--- config.mk ---
export PLATFORM = ihp-sg13g2
export DESIGN_NAME = texture_stream_tx
export DESIGN_NICKNAME = d
export VERILOG_FILES = /design/src/rtl/texture_stream_pkg.sv /design/src/rtl/stream_sync_fifo.sv /design/src/rtl/texture_stream_tx.sv
export SDC_FILE = /design/constraint.sdc
export NUM_CORES = 1
export LEC_CHECK = 0
export BUFFER_PORTS_ARGS = -buffer_cell sg13g2_buf_2
export CAP_MARGIN = 20
export CORE_MARGIN = 20
export CORE_UTILIZATION = 55
export DETAILED_ROUTE_END_ITERATION = 12
export GPL_TIMING_DRIVEN = 0
export PLACE_DENSITY = 0.88
export SETUP_SLACK_MARGIN = 0.02
export SLEW_MARGIN = 20
export SYNTH_ARGS = -nofsm -noshare
export SYNTH_HDL_FRONTEND = slang
export SYNTH_SLANG_ARGS = --single-unit
--- constraint.sdc ---
create_clock -name aclk -period 2.6 [get_ports aclk]
set_clock_uncertainty 0.2 [all_clocks]
set_input_delay 0.26 -clock aclk [delete_from_list [all_inputs] [get_ports aclk]]
set_output_delay 0.26 -clock aclk [all_outputs]
set_load 0.1 [all_outputs]
--- src/rtl/texture_stream_pkg.sv ---
// Shared types, constants and the beat-count helper used by the texture stream blocks.
package texture_stream_pkg;

    typedef enum logic [1:0] {IDLE, STREAM, DRAIN} state_e;

    localparam int TEXEL_WIDTH  = 16;
    localparam int MAX_TEX_LOG2 = 8;
    localparam int BEAT_CNT_W   = 2 * MAX_TEX_LOG2 + 1;

    // Size fields above MAX_TEX_LOG2 are clamped; tiny textures still emit one beat.
    function automatic logic [BEAT_CNT_W-1:0] calc_beats(input logic [3:0] w,
                                                         input logic [3:0] h,
                                                         input int         stream_width);
        int lw;
        int lh;
        int n;
        lw = (int'(w) > MAX_TEX_LOG2) ? MAX_TEX_LOG2 : int'(w);
        lh = (int'(h) > MAX_TEX_LOG2) ? MAX_TEX_LOG2 : int'(h);
        n  = ((1 << (lw + lh)) * TEXEL_WIDTH) / stream_width;
        if (n < 1) n = 1;
        return n[BEAT_CNT_W-1:0];
    endfunction

endpackage

--- src/rtl/stream_sync_fifo.sv ---
// Synchronous FIFO with a registered head entry and an occupancy count.
module stream_sync_fifo #(
    parameter int DATA_W = 33,
    parameter int DEPTH  = 4
) (
    input  logic                       i_clk,
    input  logic                       i_rst,
    input  logic                       i_push,
    input  logic [DATA_W-1:0]          i_data,
    input  logic                       i_pop,
    output logic                       o_valid,
    output logic [DATA_W-1:0]          o_data,
    output logic [$clog2(DEPTH):0]     o_count
);

    localparam int PTR_W = $clog2(DEPTH);

    logic [DATA_W-1:0]  r_mem [DEPTH];
    logic [PTR_W-1:0]   r_wr_ptr;
    logic [PTR_W-1:0]   r_rd_ptr;
    logic [DATA_W-1:0]  r_head;
    logic               r_head_vld;
    logic [PTR_W:0]     r_count;

    logic w_pop;
    logic w_ring_empty;
    logic w_push_head;
    logic w_push_ring;
    logic w_refill;

    // Entries behind the head live in a ring that never holds more than DEPTH-1 items,
    // so equal pointers always mean empty.
    assign w_pop        = i_pop && r_head_vld;
    assign w_ring_empty = (r_wr_ptr == r_rd_ptr);
    assign w_push_head  = i_push && (!r_head_vld || (w_pop && w_ring_empty));
    assign w_push_ring  = i_push && !w_push_head;
    assign w_refill     = w_pop && !w_ring_empty;

    always_ff @(posedge i_clk) begin
        if (w_push_ring) r_mem[r_wr_ptr] <= i_data;
    end

    always_ff @(posedge i_clk) begin
        if (i_rst) begin
            r_wr_ptr   <= '0;
            r_rd_ptr   <= '0;
            r_head     <= '0;
            r_head_vld <= 1'b0;
            r_count    <= '0;
        end else begin
            if (w_push_ring) r_wr_ptr <= r_wr_ptr + 1'b1;
            if (w_push_head) begin
                r_head     <= i_data;
                r_head_vld <= 1'b1;
            end else if (w_refill) begin
                r_head   <= r_mem[r_rd_ptr];
                r_rd_ptr <= r_rd_ptr + 1'b1;
            end else if (w_pop) begin
                r_head_vld <= 1'b0;
            end
            case ({i_push, w_pop})
                2'b10:   r_count <= r_count + 1'b1;
                2'b01:   r_count <= r_count - 1'b1;
                default: r_count <= r_count;
            endcase
        end
    end

    assign o_valid = r_head_vld;
    assign o_data  = r_head;
    assign o_count = r_count;

endmodule

--- src/rtl/texture_stream_tx.sv ---
// Streams a stored texture from word-addressed memory out as AXI-Stream beats.
// Optional TEXTURE_STREAM_TX_CHECKSUM_EN adds a 32-bit sum of all accepted beats.
module texture_stream_tx
    import texture_stream_pkg::*;
#(
    parameter int STREAM_WIDTH = 32,
    parameter int ADDR_WIDTH   = 17,
    parameter int FIFO_DEPTH   = 4
) (
    input  logic                     aclk,
    input  logic                     reset,
    input  logic                     start,
    input  logic [ADDR_WIDTH-1:0]    startAddr,
    input  logic [3:0]               textureSizeWidth,
    input  logic [3:0]               textureSizeHeight,
    output logic                     busy,
    output logic                     done,
    output logic                     m_mem_rd,
    output logic [ADDR_WIDTH-1:0]    m_mem_addr,
    input  logic [STREAM_WIDTH-1:0]  m_mem_rdata,
    output logic                     m_axis_tvalid,
    input  logic                     m_axis_tready,
    output logic                     m_axis_tlast,
    output logic [STREAM_WIDTH-1:0]  m_axis_tdata
`ifdef TEXTURE_STREAM_TX_CHECKSUM_EN
    ,output logic [31:0]             checksum
`endif
);

    localparam int CNT_W = $clog2(FIFO_DEPTH) + 1;

    state_e                  r_state;
    state_e                  w_state_nxt;
    logic [ADDR_WIDTH-1:0]   r_addr;
    logic [BEAT_CNT_W-1:0]   r_beats;
    logic [BEAT_CNT_W-1:0]   r_rd_idx;
    logic                    r_rd_p1;
    logic                    r_last_p1;
    logic                    r_done;

    logic                    w_fifo_vld;
    logic [STREAM_WIDTH:0]   w_fifo_data;
    logic [CNT_W-1:0]        w_fifo_count;
    logic                    w_accept;
    logic                    w_credit;
    logic                    w_rd;
    logic                    w_rd_last;
    logic                    w_hs;
    logic                    w_hs_last;

    assign w_accept  = (r_state == IDLE) && start;
    assign w_credit  = (w_fifo_count + {{(CNT_W-1){1'b0}}, r_rd_p1}) < CNT_W'(FIFO_DEPTH);
    assign w_rd      = (r_state == STREAM) && w_credit;
    assign w_rd_last = (r_rd_idx == r_beats - 1'b1);
    assign w_hs      = w_fifo_vld && m_axis_tready;
    assign w_hs_last = w_hs && w_fifo_data[STREAM_WIDTH];

    always_comb begin
        w_state_nxt = r_state;
        case (r_state)
            IDLE:    if (start)             w_state_nxt = STREAM;
            STREAM:  if (w_rd && w_rd_last) w_state_nxt = DRAIN;
            DRAIN:   if (w_hs_last)         w_state_nxt = IDLE;
            default:                        w_state_nxt = IDLE;
        endcase
    end

    always_ff @(posedge aclk) begin
        if (reset) r_state <= IDLE;
        else       r_state <= w_state_nxt;
    end

    // Stage p0: read issue; stage p1: memory data returns and is pushed.
    always_ff @(posedge aclk) begin
        if (reset) begin
            r_addr   <= '0;
            r_rd_idx <= '0;
            r_rd_p1  <= 1'b0;
            r_done   <= 1'b0;
        end else begin
            r_rd_p1 <= w_rd;
            r_done  <= (r_state == DRAIN) && w_hs_last;
            if (w_accept) begin
                r_addr   <= startAddr;
                r_rd_idx <= '0;
            end else if (w_rd) begin
                r_addr   <= r_addr + 1'b1;
                r_rd_idx <= r_rd_idx + 1'b1;
            end
        end
    end

    always_ff @(posedge aclk) begin
        if (w_accept) r_beats <= calc_beats(textureSizeWidth, textureSizeHeight, STREAM_WIDTH);
        r_last_p1 <= w_rd && w_rd_last;
    end

    stream_sync_fifo #(
        .DATA_W (STREAM_WIDTH + 1),
        .DEPTH  (FIFO_DEPTH)
    ) u_fifo (
        .i_clk   (aclk),
        .i_rst   (reset),
        .i_push  (r_rd_p1),
        .i_data  ({r_last_p1, m_mem_rdata}),
        .i_pop   (m_axis_tready),
        .o_valid (w_fifo_vld),
        .o_data  (w_fifo_data),
        .o_count (w_fifo_count)
    );

    assign busy          = (r_state != IDLE);
    assign done          = r_done;
    assign m_mem_rd      = w_rd;
    assign m_mem_addr    = r_addr;
    assign m_axis_tvalid = w_fifo_vld;
    assign m_axis_tlast  = w_fifo_data[STREAM_WIDTH];
    assign m_axis_tdata  = w_fifo_data[STREAM_WIDTH-1:0];

`ifdef TEXTURE_STREAM_TX_CHECKSUM_EN
    localparam int LANES = (STREAM_WIDTH + 31) / 32;

    logic [31:0] r_checksum;

    function automatic logic [31:0] fold_lanes(input logic [STREAM_WIDTH-1:0] d);
        logic [LANES*32-1:0] pad;
        logic [31:0]         s;
        pad = '0;
        pad[STREAM_WIDTH-1:0] = d;
        s = '0;
        for (int i = 0; i < LANES; i++) s = s + pad[i*32 +: 32];
        return s;
    endfunction

    always_ff @(posedge aclk) begin
        if (reset || w_accept) r_checksum <= '0;
        else if (w_hs)         r_checksum <= r_checksum + fold_lanes(m_axis_tdata);
    end

    assign checksum = r_checksum;
`endif

endmodule

==> summary.md, run 1 <==
The remaining number of nets flagged by the antenna check after routing is 0, and the routed length on Metal2 is 24,470 µm. The mapped cell area is 20,530 µm². The total power draw is 0.008957 W. The run gives 0 as the number of max-slew violations in the final report. The top cell type by area accounts for 54.88% of the synthesized area. The logs give 0 for the setup violation total in the final timing report and 17,940 µm for the total Metal3 wirelength after detailed routing. The final layout contains routed wiring with a total length of 45,270 µm. The number of ports placed on the die boundary is 115. The worst-path cell with the longest stage delay is sg13g2_xor2_1. The logs give 0 for the number of diodes and 0 for the total setup buffers inserted after CTS. The die is 233.2 µm wide. Of the cells placed in the final design, the portion with a size suffix greater than 1 is 11.40%. Final critical-path required period: 2.336 ns. The type of the setup path with the least slack was flop to output port. In this run, the number of DRC markers left after iteration 0 of detailed routing was 692.

For this design, the sink count on the clock tree is 230. The vias after detailed routing is 9,205, and the detail-routed net length per standard cell is 30.90 µm. The capture point of the critical path is m_mem_rd. The congestion estimate from routability-driven global placement came to 0.5583. The HPWL reported at the end of detailed placement is 30,830 µm, and the detailed-route vias per instance is 6.283. Once the clock tree was built, the resizer swapped 0 gates to a different size. The most used flip-flop cell after synthesis is sg13g2_dfrbpq_1. TritonCTS built the clock tree.

Summed over all cells, the static leakage comes to 859.2 nW. Across the VDD grid, the largest voltage drop is 5.793 mV. The clock passes through at most 3 buffers.

The startpoint identified for the worst register-to-register timing path is u_fifo.r_wr_ptr[1]. The run gives 3 as the number of levels the H-tree was split into. Hold repair after CTS inserted 45 buffers. The number of design rule violations left after detail routing was 0. Number of tap instances: 0. The critical path startpoint category was a flop. Headroom to the max-slew limit came out at 82.60%. Each instance of the synthesized netlist takes up on average 20.74 µm². The final non-filler cell area was 25,960 µm²; the total grt overflow was 0. For the pin with the worst max-slew slack, the measured transition is 0.4362 ns. Before antenna repair, the detailed router went through 5 iterations. After clock tree synthesis, the clock-pin slew on the worst setup and hold paths is 0.02 ns.

The sequential share of the synthesized area came out at 54.88%. Setup repair after global routing left no endpoint under its margin. The tools report the final count of hold timing violations as 0.

The setup check on the worst reg-to-reg path leaves a slack of 0.35 ns. In this run the power density over the cells is 345.0 nW/µm². The worst path required time came out at 2.14 ns. For the worst flop-to-flop path, the logic depth is 10. Once placement finished, the instance area stood at 23,540 µm². The logs give 50 for the number of core rows and 1.88 ns for the endpoint arrival time on the critical path. The critical path contains buffers and inverters numbering 4 combined. The layer flagged by global routing as most heavily used is Metal2. The critical path's top delay family is buffers and inverters. Of all nets on the critical path, the largest fanout is 8.

Max-cap violations in this run came to 0. The clock reaches the later pin of the worst-skew pair after 0.30 ns. Measured along the y axis, the die boundary spans 233.2 µm. TritonCTS created 38 clock buffers. Via count of the first global-routing pass: 9,258.

The count of state elements after synthesis is 230. For this run, global-route usage on Metal2 was measured as 28.67%. Entering global routing, the biggest net connects 9 pins.

In this run the clock root is driven by a sg13g2_buf_8. Compared with the post-synthesis result, the final layout area differs by 26.45%. In this run the critical register-to-register path is captured at u_fifo.r_mem[1][17]. After synthesis, the most frequently instantiated cells are sg13g2_dfrbpq_1, sg13g2_mux2_1, sg13g2_nand2_1. STA classifies the critical path endpoint as an output port.

Derived from the worst setup path, the maximum achievable clock frequency is 0.4281 GHz. The tools report the count of unique library cells instantiated by Yosys as 33. The count of yosys warnings during synthesis was 1; the global-route wire length before repair was 67,860 µm. The Metal4 wirelength from detailed routing is 2855 µm, and the post-synthesis instance total is 990. The area of the die was 54,390 µm²; the delay of the slowest cell on the worst path was 0.29 ns. For this run, the post-layout net count is 1,524. Summed over all instances, the cell type with the most area after synthesis is sg13g2_dfrbpq_1.

The max-fanout violation count was 0; the total routing usage reported by global routing was 10.73%. Metal3 track utilization from global routing: 15.25%. The path category of the worst min-delay check is primary input to flop.

Tracing the worst setup path back leads to its startpoint at r_rd_p1. The number of antenna violations at the first check in global routing is 0. The run finished with clean final reports. After routing, the total negative slack on setup checks comes to 0 ns. After layout, the worst path uses 89.85% of the clock period. The number of stages on the worst setup path works out to 7. The signal on the critical path passes through buf_8, buf_1, nand3_1, xor2_1, nand2_1, inv_1, buf_2.

The initial utilization of the core area, before any placement, comes to 56.30%. Yosys attributes the largest share of cell area to sg13g2_dfrbpq_1, sg13g2_mux2_1, sg13g2_mux4_1, sg13g2_xnor2_1, sg13g2_a21oi_1. The number of port buffers was 110; the total core area was 36,470 µm². For this run, global-route usage on Metal4 was measured as 0.5781%. Among all cell types in the netlist, the one instantiated most often is sg13g2_dfrbpq_1.
state kept, by name (all words and copies together) (netlist names), named ones only:
name             flops
r_last_p1            1
r_beats             16
u_fifo.r_mem       132
r_state              2
u_fifo.r_wr_ptr      2
done                 1
u_fifo.r_rd_ptr      2
u_fifo.o_valid       1
m_mem_addr          17
u_fifo.o_data       33
u_fifo.o_count       3
r_rd_idx            17
r_rd_p1              1
power by group:
| group | internal, W | switching [W] | total, W |
|---|---|---|---|
| clock | 0.00204 | 0.00106 | 0.00310 |
| combinational | 0.000308 | 0.000467 | 0.000775 |
| sequential | 0.00500 | 0.0000743 | 0.00508 |
| total | 0.00735 | 0.00160 | 0.00896 |
cell usage in the layout, fill, tap and decap left out, types with 7 or more instances in the layout:
master / instances
sg13g2_inv_1: 34
sg13g2_nand4_1: 17
sg13g2_a22oi_1: 40
sg13g2_or2_1: 9
sg13g2_buf_16: 32
sg13g2_dfrbpq_1: 230
sg13g2_mux2_1: 141
sg13g2_nand3b_1: 7
sg13g2_buf_8: 10
sg13g2_buf_2: 119
sg13g2_a21oi_1: 62
sg13g2_nor4_1: 9
sg13g2_and2_1: 12
sg13g2_mux4_1: 33
sg13g2_and4_1: 7
sg13g2_xor2_1: 13
sg13g2_nand2_1: 69
sg13g2_xnor2_1: 40
sg13g2_buf_1: 111
sg13g2_o21ai_1: 43
sg13g2_dlygate4sd3_1: 46
sg13g2_nor3_1: 25
sg13g2_a21o_1: 8
sg13g2_nand3_1: 26
sg13g2_nor2_1: 61
sg13g2_tiehi: 230
through the flow:
stage	instances	setup slack (ns)	hold WS (ns)	util [%]
6_report	1465	0.2640	0.02503	71.19
5_1_grt	1465	0.1296	0.003674	71.19
4_1_cts	1464	0.2651	0.0002954	71.14
3_5_place_dp	1377	0.5459	0.08624	64.55
3_3_place_gp	1329	0.7139	0.08120	63.59
2_1_floorplan	1219	0.8216	0.06825	-
final cells by class:
| type | instances | area (µm²) |
|---|---|---|
| fillers | 1441 | 10510 |
| multi-input cells | 650 | 8481 |
| tie cells | 230 | 1669 |
| plain buffers | 75 | 591.5 |
| inverters | 34 | 185.1 |
| flip-flops and latches | 230 | 11270 |
| clock inverters | 1 | 7.258 |
| clock buffers | 41 | 1664 |
| repair buffers | 204 | 2097 |
how the worst min path moves through the flow:
stage	startpoint	endpoint	slack, ns	cells past startpoint
2_1_floorplan	r_state[0]	done	0.07	1
3_3_place_gp	u_fifo.o_data[5]	u_fifo.o_data[5]	0.08	2
3_5_place_dp	u_fifo.o_data[4]	u_fifo.o_data[4]	0.09	2
4_1_cts	m_mem_rdata[31]	u_fifo.r_mem[0][31]	0.0003	2
5_1_grt	m_mem_rdata[28]	u_fifo.r_mem[1][28]	0.004	2
6_report	m_mem_rdata[13]	u_fifo.r_mem[2][13]	0.03	2
layer usage:
layer,part of all wire [%],up-vias
Metal1,-,4473
Metal2,54,4299
Metal3,40,431
Metal4,6.3,2
Metal5,0.022,-
worst register-to-register path, stage delays in order, from the launching register on:
cell             delay (ns)
sg13g2_dfrbpq_1        0.25
sg13g2_xnor2_1         0.15
sg13g2_nand3_1         0.10
sg13g2_and2_1          0.10
sg13g2_buf_1           0.12
sg13g2_nand3_1         0.19
sg13g2_nor2_1          0.10
sg13g2_buf_1           0.18
sg13g2_buf_2           0.17
sg13g2_buf_1           0.31
sg13g2_mux2_1          0.25
kinds of logic after synthesis:
family	count (synthesis)	synth area share [%]
xor gates and xnor gates	53	3.747
AOI/OAI and AO/OA	155	7.390
muxes	174	18.59
DFF	230	54.88
other	1	0.03535
buffers and inverters	109	3.783
and+or+nand+nor	268	11.58
Note: power is estimated with default switching activity, not from simulation.
==> run 2: changes to the inputs <==
--- a/config.mk
+++ b/config.mk
@@ -9,6 +9,7 @@
 export CAP_MARGIN = 20
 export CORE_MARGIN = 20
 export CORE_UTILIZATION = 55
+export CTS_BUF_LIST = sg13g2_buf_8
 export DETAILED_ROUTE_END_ITERATION = 12
 export GPL_TIMING_DRIVEN = 0
 export PLACE_DENSITY = 0.88
==> run 2 against run 1 <==
  * Via count fell by 4.9%
  * Highest routed layer is now Metal4
  * Non-clock buffer count fell by 10
  * Sequential share of layout area rose by 1.5 points
  * Core utilization fell by 2.4 points
  * Final cell count fell by 0.68%
==> summary.md, run 2 (same netlist as run 1, synthesis figures left out) <==
The flow ran to the end, and the final reports show no timing, DRC or antenna violations. The total Metal3 wirelength after detailed routing is 16,970 µm (-5.4%). STA classifies the critical path startpoint as a flop. The tools report the number of tap instances as 0 (unchanged). The final-stage net count is 1,514 (-0.66%). The height of the chip was 233.2 µm (unchanged); the post-place setup slack was 0.5459 ns (unchanged). The run gives 23,540 µm² (unchanged) as the standard cell area after detailed placement.

For the maximum clock rate, the log shows 0.4302 GHz (+0.50%). The run gives 0.007881 W (-12%) as the total power draw. The count of fill cells added during filler insertion was 1,519 (+5.4%); the peak ir drop on the vdd network was 7.934 mV (+37%). The number of levels the H-tree was split into was 3 (unchanged); the remaining max-slew budget at the tightest pin was 82.99% (+0.38 points). Vias after detailed routing: 8,754 (-4.9%).

The max-fanout violation count was 0 (unchanged); the flip-flop count of the largest register, all copies and words added was 132 (unchanged). The clock-pin slew on the worst setup and hold paths is 0.03 ns (about the same), and the number of sinks on the clock net is 230 (unchanged). The run gives 50 (unchanged) as the number of core rows. Setup repair after global routing left no endpoint under its margin. The run gives 38 (unchanged) as the number of buffers added by the clock tree synthesis step. The path class of the tightest hold or removal check is primary input to flop. Areal power density over the cells: 314.0 nW/µm² (-9.0%). The quantity of gates resized following cts was 0 (unchanged). The largest fanout on the critical path works out to 8 (unchanged). The number of port buffers was 110 (unchanged); the remaining number of nets flagged by the antenna check after routing was 0 (unchanged). The max-cap violation count was 0 (unchanged).

Routability-driven placement congestion ratio: 0.5583 (unchanged). Setup slack of the critical path after layout: 0.2756 ns (+0.01159 ns). Relative to the synthesized area, the layout overhead comes to 22.26%. The final critical-path required period is 2.324 ns (-0.01159 ns), and the endpoint arrival time on the critical path is 1.86 ns (-0.02 ns). The worst path required time was 2.14 ns (about the same). The tools report the starting utilization of the core area as 56.30% (unchanged). The final cycle utilization of the critical path was 89.40% (-0.45 points). For the total setup buffers inserted after CTS, the log shows 0 (unchanged). The iteration count of the initial detailed-routing pass was 5 (unchanged). The tools report the number of instances in the placed design as 1,377 (unchanged).

Share of layout cells above drive strength 1: 11.48% (+0.078 points). The detail-routed net length per standard cell is 28.45 µm (-7.9%). Detailed-route vias per instance: 6.016 (-4.2%).

The pin count of the biggest net entering global routing came out at 9 (unchanged). For the total routing usage reported by global routing, the log shows 9.947% (-0.78 points). The reported leakage power was 886.1 nW (+3.1%); the actual slew at the worst max-slew pin was 0.4266 ns (-0.009627 ns). The tools report the non-filler instance count after layout as 1,455 (-0.68%).

Among all stages on the critical path, the largest delay is contributed by sg13g2_xor2_1. TritonCTS built the clock tree. The worst setup path is of the flop to output port kind.

The tools report the capturing element type of the critical path as an output port. The tools report the final non-filler cell area as 25,100 µm² (-3.3%). Leaving out fill and tap cells, the most frequent cells in the layout are sg13g2_dfrbpq_1, sg13g2_tiehi, sg13g2_mux2_1. Delay of the slowest cell on the worst path: 0.30 ns (about the same).

The tools report the clock tree root driver cell as sg13g2_buf_8. The number of DRC markers in iteration 0 was 594 (-14%); the number of max-slew violations in the final report was 0 (unchanged). The number of antenna violations at the first check in global routing came out at 0 (unchanged). The via count of the first global-routing pass was 8,985 (-2.9%).

The global-route wire length before repair is 63,630 µm (-6.2%). The buffer levels on the longest clock path is 3 (unchanged), and the area of the die is 54,390 µm² (unchanged). The instance count along the most critical hold path was 2 (unchanged). The logs give 0.45 ns (+0.10 ns) for the slack of the worst reg-to-reg path and 0 (unchanged) for the final count of hold timing violations.

The run gives 32 (-29%) as the post-cts hold buffer count. Metal4 wirelength from detailed routing: 1634 µm (-43%). For the final wirelength, the log shows 41,400 µm (-8.6%).

Walking the worst path, the cells encountered are buf_8, buf_1, nand3_1, xor2_1, nand2_1, inv_1, buf_2. The tools report the number of ports placed on the die boundary as 115 (unchanged). The HPWL reported at the end of detailed placement is 30,830 µm (unchanged). The final total negative setup slack was 0 ns (unchanged); the clock latency of the later-clocked register in the worst-skew pair was 0.28 ns (-0.02 ns).

The number of design rule violations left after detail routing is 0 (unchanged), and the total grt overflow is 0 (unchanged). The depth of the most critical reg-to-reg path is 10 (unchanged). Setup violation total in the final timing report: 0 (unchanged). The number of diodes is 0 (unchanged). Routed length on Metal2: 22,800 µm (-6.8%).

The die width works out to 233.2 µm (unchanged). The total core area came out at 36,470 µm² (unchanged). Counting flops per register, the top entry is u_fifo.r_mem.
## run 2: changes by cell type in the layout (fill, tap and decap cells not counted), sizes merged
cell	delta
dlygate4sd3	-10
## run 2: routing by layer
| metal | share of wire (%) | GRT usage, % |
|---|---|---|
| Metal2 | 55 | 26.25 |
| Metal3 | 41 | 14.51 |
| Metal4 | 3.9 | 0.3854 |
| Metal5 | 0 | 0 |
## run 2: power by group
group	internal [W]	switching [W]
clock network	0.00116	0.000897
registers	0.00499	0.0000717
logic	0.000299	0.000454
## run 2: worst paths after layout
| path | from | endpoint |
|---|---|---|
| hold reg to reg | u_fifo.o_data[4] | u_fifo.o_data[4] |
| hold / removal | m_mem_rdata[5] | u_fifo.r_mem[3][5] |
| setup reg to reg | u_fifo.r_wr_ptr[1] | u_fifo.r_mem[3][16] |
| setup / recovery | r_rd_p1 | m_mem_rd |
## run 2: critical path, delay by kind of cell, from the launching register on
| kind | cells | cell delay, ns |
|---|---|---|
| xor+xnor | 1 | 0.30 |
| buf+inv | 4 | 0.67 |
| flops | 1 | 0.19 |
| simple gates | 2 | 0.42 |
## run 2: final cells by class
cell class                 instances  area (µm²)  area share (%)
buffer                            75       591.5           2.356
clock buffer                      41       967.1           3.853
clock inverter                     1       7.258         0.02891
inverter                          34       185.1          0.7373
multi-input combinational        650        8481           33.78
sequential                       230       11270           44.89
tie                              230        1669           6.650
timing repair buffer             194        1934           7.705
## run 2: per-stage QoR
step	hold slack, ns	utilization [%]
finish	0.02074	68.83
CTS	0.0003300	68.65
global placement	0.08120	63.59
global route	0.004112	68.83
floorplan	0.06825	-
detailed placement	0.08624	64.55
==> run 3: changes to the inputs <==
--- a/config.mk
+++ b/config.mk
@@ -12,6 +12,7 @@
 export CTS_BUF_LIST = sg13g2_buf_8
 export DETAILED_ROUTE_END_ITERATION = 12
 export GPL_TIMING_DRIVEN = 0
+export HOLD_SLACK_MARGIN = 0.05
 export PLACE_DENSITY = 0.88
 export SETUP_SLACK_MARGIN = 0.02
 export SLEW_MARGIN = 20
==> run 3 against run 2 <==
  * Combinational power grew 2%
  * Largest cell class unchanged
  * Via count grew 1.0%
  * Worst setup slack gained 0.024 ns
  * Wire length grew 1.4%
  * Sequential share of layout area shrank 0.41 points
  * Non-clock buffer count grew 14
  * Sequential cell count is the same
  * Count of clock-buffer cells in the layout is the same
  * Core utilization grew 0.63 points
  * Final cell count grew 0.96%
==> summary.md, run 3 (same netlist as run 1, synthesis figures left out) <==
The starting utilization of the core area was 56.30% (unchanged); the number of buffers added by the clock tree synthesis step was 38 (unchanged). The post-cts hold buffer count is 50 (+56%). The areal power density over the cells came out at 311.9 nW/µm² (-0.64%). TritonCTS built the clock tree.

The flip-flop count of the largest register, all copies and words added is 132 (unchanged). The run finished with clean final reports. The vias after detailed routing is 8,844 (+1.0%). Number of core rows: 50 (unchanged). The kind of cell with the highest combined delay along the critical path is buffers and inverters.

The tools report the number of diodes as 0 (unchanged). The depth of the most critical reg-to-reg path is 10 (unchanged), and the Metal3 track utilization from global routing is 14.65% (+0.14 points). The tools report the setup slack of the critical path after layout as 0.2999 ns (+0.02429 ns).

The number of tap instances came out at 0 (unchanged). Max-cap violation count: 0 (unchanged). In this run the critical register-to-register path is launched from u_fifo.r_wr_ptr[1].

The endpoint arrival time on the critical path is 1.84 ns (-0.02 ns). The number of sinks on the clock net was 230 (unchanged); the share of layout cells above drive strength 1 was 11.37% (-0.11 points). For the max-fanout violation count, the log shows 0 (unchanged). Setup repair after global routing left no endpoint under its margin. The worst setup path is captured at an output port. The tools report the final-stage net count as 1,528 (+0.92%).

The run gives 0 (unchanged) as the number of max-slew violations in the final report. The tools report the critical path startpoint category as a flop. The area of the die was 54,390 µm² (unchanged); the pin count of the biggest net entering global routing was 9 (unchanged). The instance count along the most critical hold path was 4 (+2); the number of DRC markers in iteration 0 was 565 (-4.9%). Standard cell area after detailed placement: 23,540 µm² (unchanged). The detailed-route vias per instance is 6.020 (about the same), and the Metal4 track demand over resource in global routing is 0.5942% (+0.21 points). The tools report the global-route wire length before repair as 64,300 µm (+1.0%). The tools report the HPWL reported at the end of detailed placement as 30,830 µm (unchanged). For this design, the slowest cell found on the critical path is sg13g2_xor2_1. The peak ir drop on the vdd network is 12.35 mV (+56%). The clock-pin slew on the worst setup and hold paths is 0.03 ns (about the same), and the reported leakage power is 874.2 nW (-1.3%). Actual slew at the worst max-slew pin: 0.4410 ns (+0.01437 ns). For the post-place setup slack, the log shows 0.5459 ns (unchanged). The end of the worst register-to-register path was u_fifo.r_mem[3][16].

The total core area is 36,470 µm² (unchanged). The number of port buffers works out to 110 (unchanged). The tools report the total setup buffers inserted after CTS as 0 (unchanged). Traced cell by cell, the critical path runs through buf_8, buf_1, nand3_1, xor2_1, nand2_1, inv_1, buf_2. The number of levels the H-tree was split into is 3 (unchanged). The final non-filler cell area was 25,330 µm² (+0.91%).

The tools report the buffer levels on the longest clock path as 3 (unchanged). The worst path required time came out at 2.14 ns (about the same). The tools report the clock tree root driver cell as sg13g2_buf_8. The critical path in this run is classified as flop to output port. The tools report the slack of the worst reg-to-reg path as 0.48 ns (+0.03 ns). The final cycle utilization of the critical path is 88.47% (-0.93 points), and the delay of the slowest cell on the worst path is 0.29 ns (about the same). The height of the chip is 233.2 µm (unchanged). The total routing usage reported by global routing came out at 10.10% (+0.15 points). The area added between synthesis and finish works out to 23.37%. In this run the most critical hold path is launched from textureSizeWidth[2].

In the layout the commonest cells are sg13g2_dfrbpq_1, sg13g2_tiehi, sg13g2_mux2_1. The Metal2 global-route usage is 26.55% (+0.30 points). The path class of the tightest hold or removal check is primary input to flop. The setup violation total in the final timing report was 0 (unchanged). The quantity of gates resized following cts is 0 (unchanged). The tools report the routability-driven placement congestion ratio as 0.5583 (unchanged). Final count of hold timing violations: 0 (unchanged).

The logs give 0.07801 ns (+0.05727 ns) for the tightest hold margin and 5 (unchanged) for the iteration count of the initial detailed-routing pass. The total grt overflow is 0 (unchanged), and the final total negative setup slack is 0 ns (unchanged). The run gives 9,062 (+0.86%) as the via count of the first global-routing pass. The maximum clock rate is 0.4348 GHz (+1.1%), and the final critical-path required period is 2.300 ns (-0.02429 ns). Ranked by flip-flop count, first place goes to u_fifo.r_mem. The number of design rule violations left after detail routing is 0 (unchanged), and the largest fanout on the critical path is 8 (unchanged). The number of buffer and inverter stages on the critical path was 4 (unchanged). The detail-routed net length per standard cell was 28.56 µm (+0.39%). The clock latency of the later-clocked register in the worst-skew pair is 0.28 ns (about the same), and the remaining number of nets flagged by the antenna check after routing is 0 (unchanged). The number of antenna violations at the first check in global routing is 0 (unchanged). The final wirelength was 41,960 µm (+1.4%). The remaining max-slew budget at the tightest pin was 82.41% (-0.57 points); the number of ports placed on the die boundary was 115 (unchanged). After global routing, the most crowded layer is Metal2.

The die width was 233.2 µm (unchanged). For hold timing, the worst endpoint is r_beats[10].
==> run 3: how the worst max path moves through the flow <==
stage,from,depth (start not counted),slack (ns),end
CTS,r_rd_p1,7,0.27,m_mem_rd
detailed placement,r_rd_p1,9,0.55,m_mem_addr[16]
global placement,r_rd_p1,8,0.71,m_mem_addr[16]
finish,r_rd_p1,7,0.30,m_mem_rd
global route,r_rd_p1,7,0.14,m_mem_rd
floorplan,m_mem_addr[3],6,0.82,m_mem_addr[16]
==> run 3: layer usage <==
layer / routed length, µm / up-vias / part of all wire (%)
Metal4: 2035 / 6 / 4.8
Metal1: - / 4478 / -
Metal3: 17060 / 318 / 41
Metal2: 22840 / 4042 / 54
Metal5: 27 / - / 0.064
==> run 3: worst register-to-register path: stages (launching register included) <==
cell and delay (ns):
sg13g2_dfrbpq_1 0.22, sg13g2_xnor2_1 0.14, sg13g2_nand3_1 0.08, sg13g2_and2_1 0.10, sg13g2_buf_1 0.11, sg13g2_nand3_1 0.19
sg13g2_nor2_1 0.10, sg13g2_buf_1 0.17, sg13g2_buf_2 0.16, sg13g2_buf_1 0.30, sg13g2_mux2_1 0.23
==> run 3: power breakdown <==
group	switching [W]	internal [W]	total (W)
sequential	0.0000705	0.00499	0.00506
combinational	0.000456	0.000311	0.000767
clock	0.000905	0.00116	0.00207
==> run 3: stage by stage <==
stage / instances / utilization, % / power (W)
floorplan: 1219 / - / 0.005612
global placement: 1329 / 63.59 / 0.005763
detailed placement: 1377 / 64.55 / 0.005806
CTS: 1469 / 69.46 / 0.007866
global route: 1469 / 69.46 / 0.008093
finish: 1469 / 69.46 / 0.007902
==> run 3: area by class of cell <==
type,instances,area (µm²)
buffer,75,591.5
fill,1508,11140
tie,230,1669
multi-input combinational,650,8481
inverter,34,185.1
sequential,230,11270
timing repair buffer,208,2163
clock buffer,41,967.1
clock inverter,1,7.258
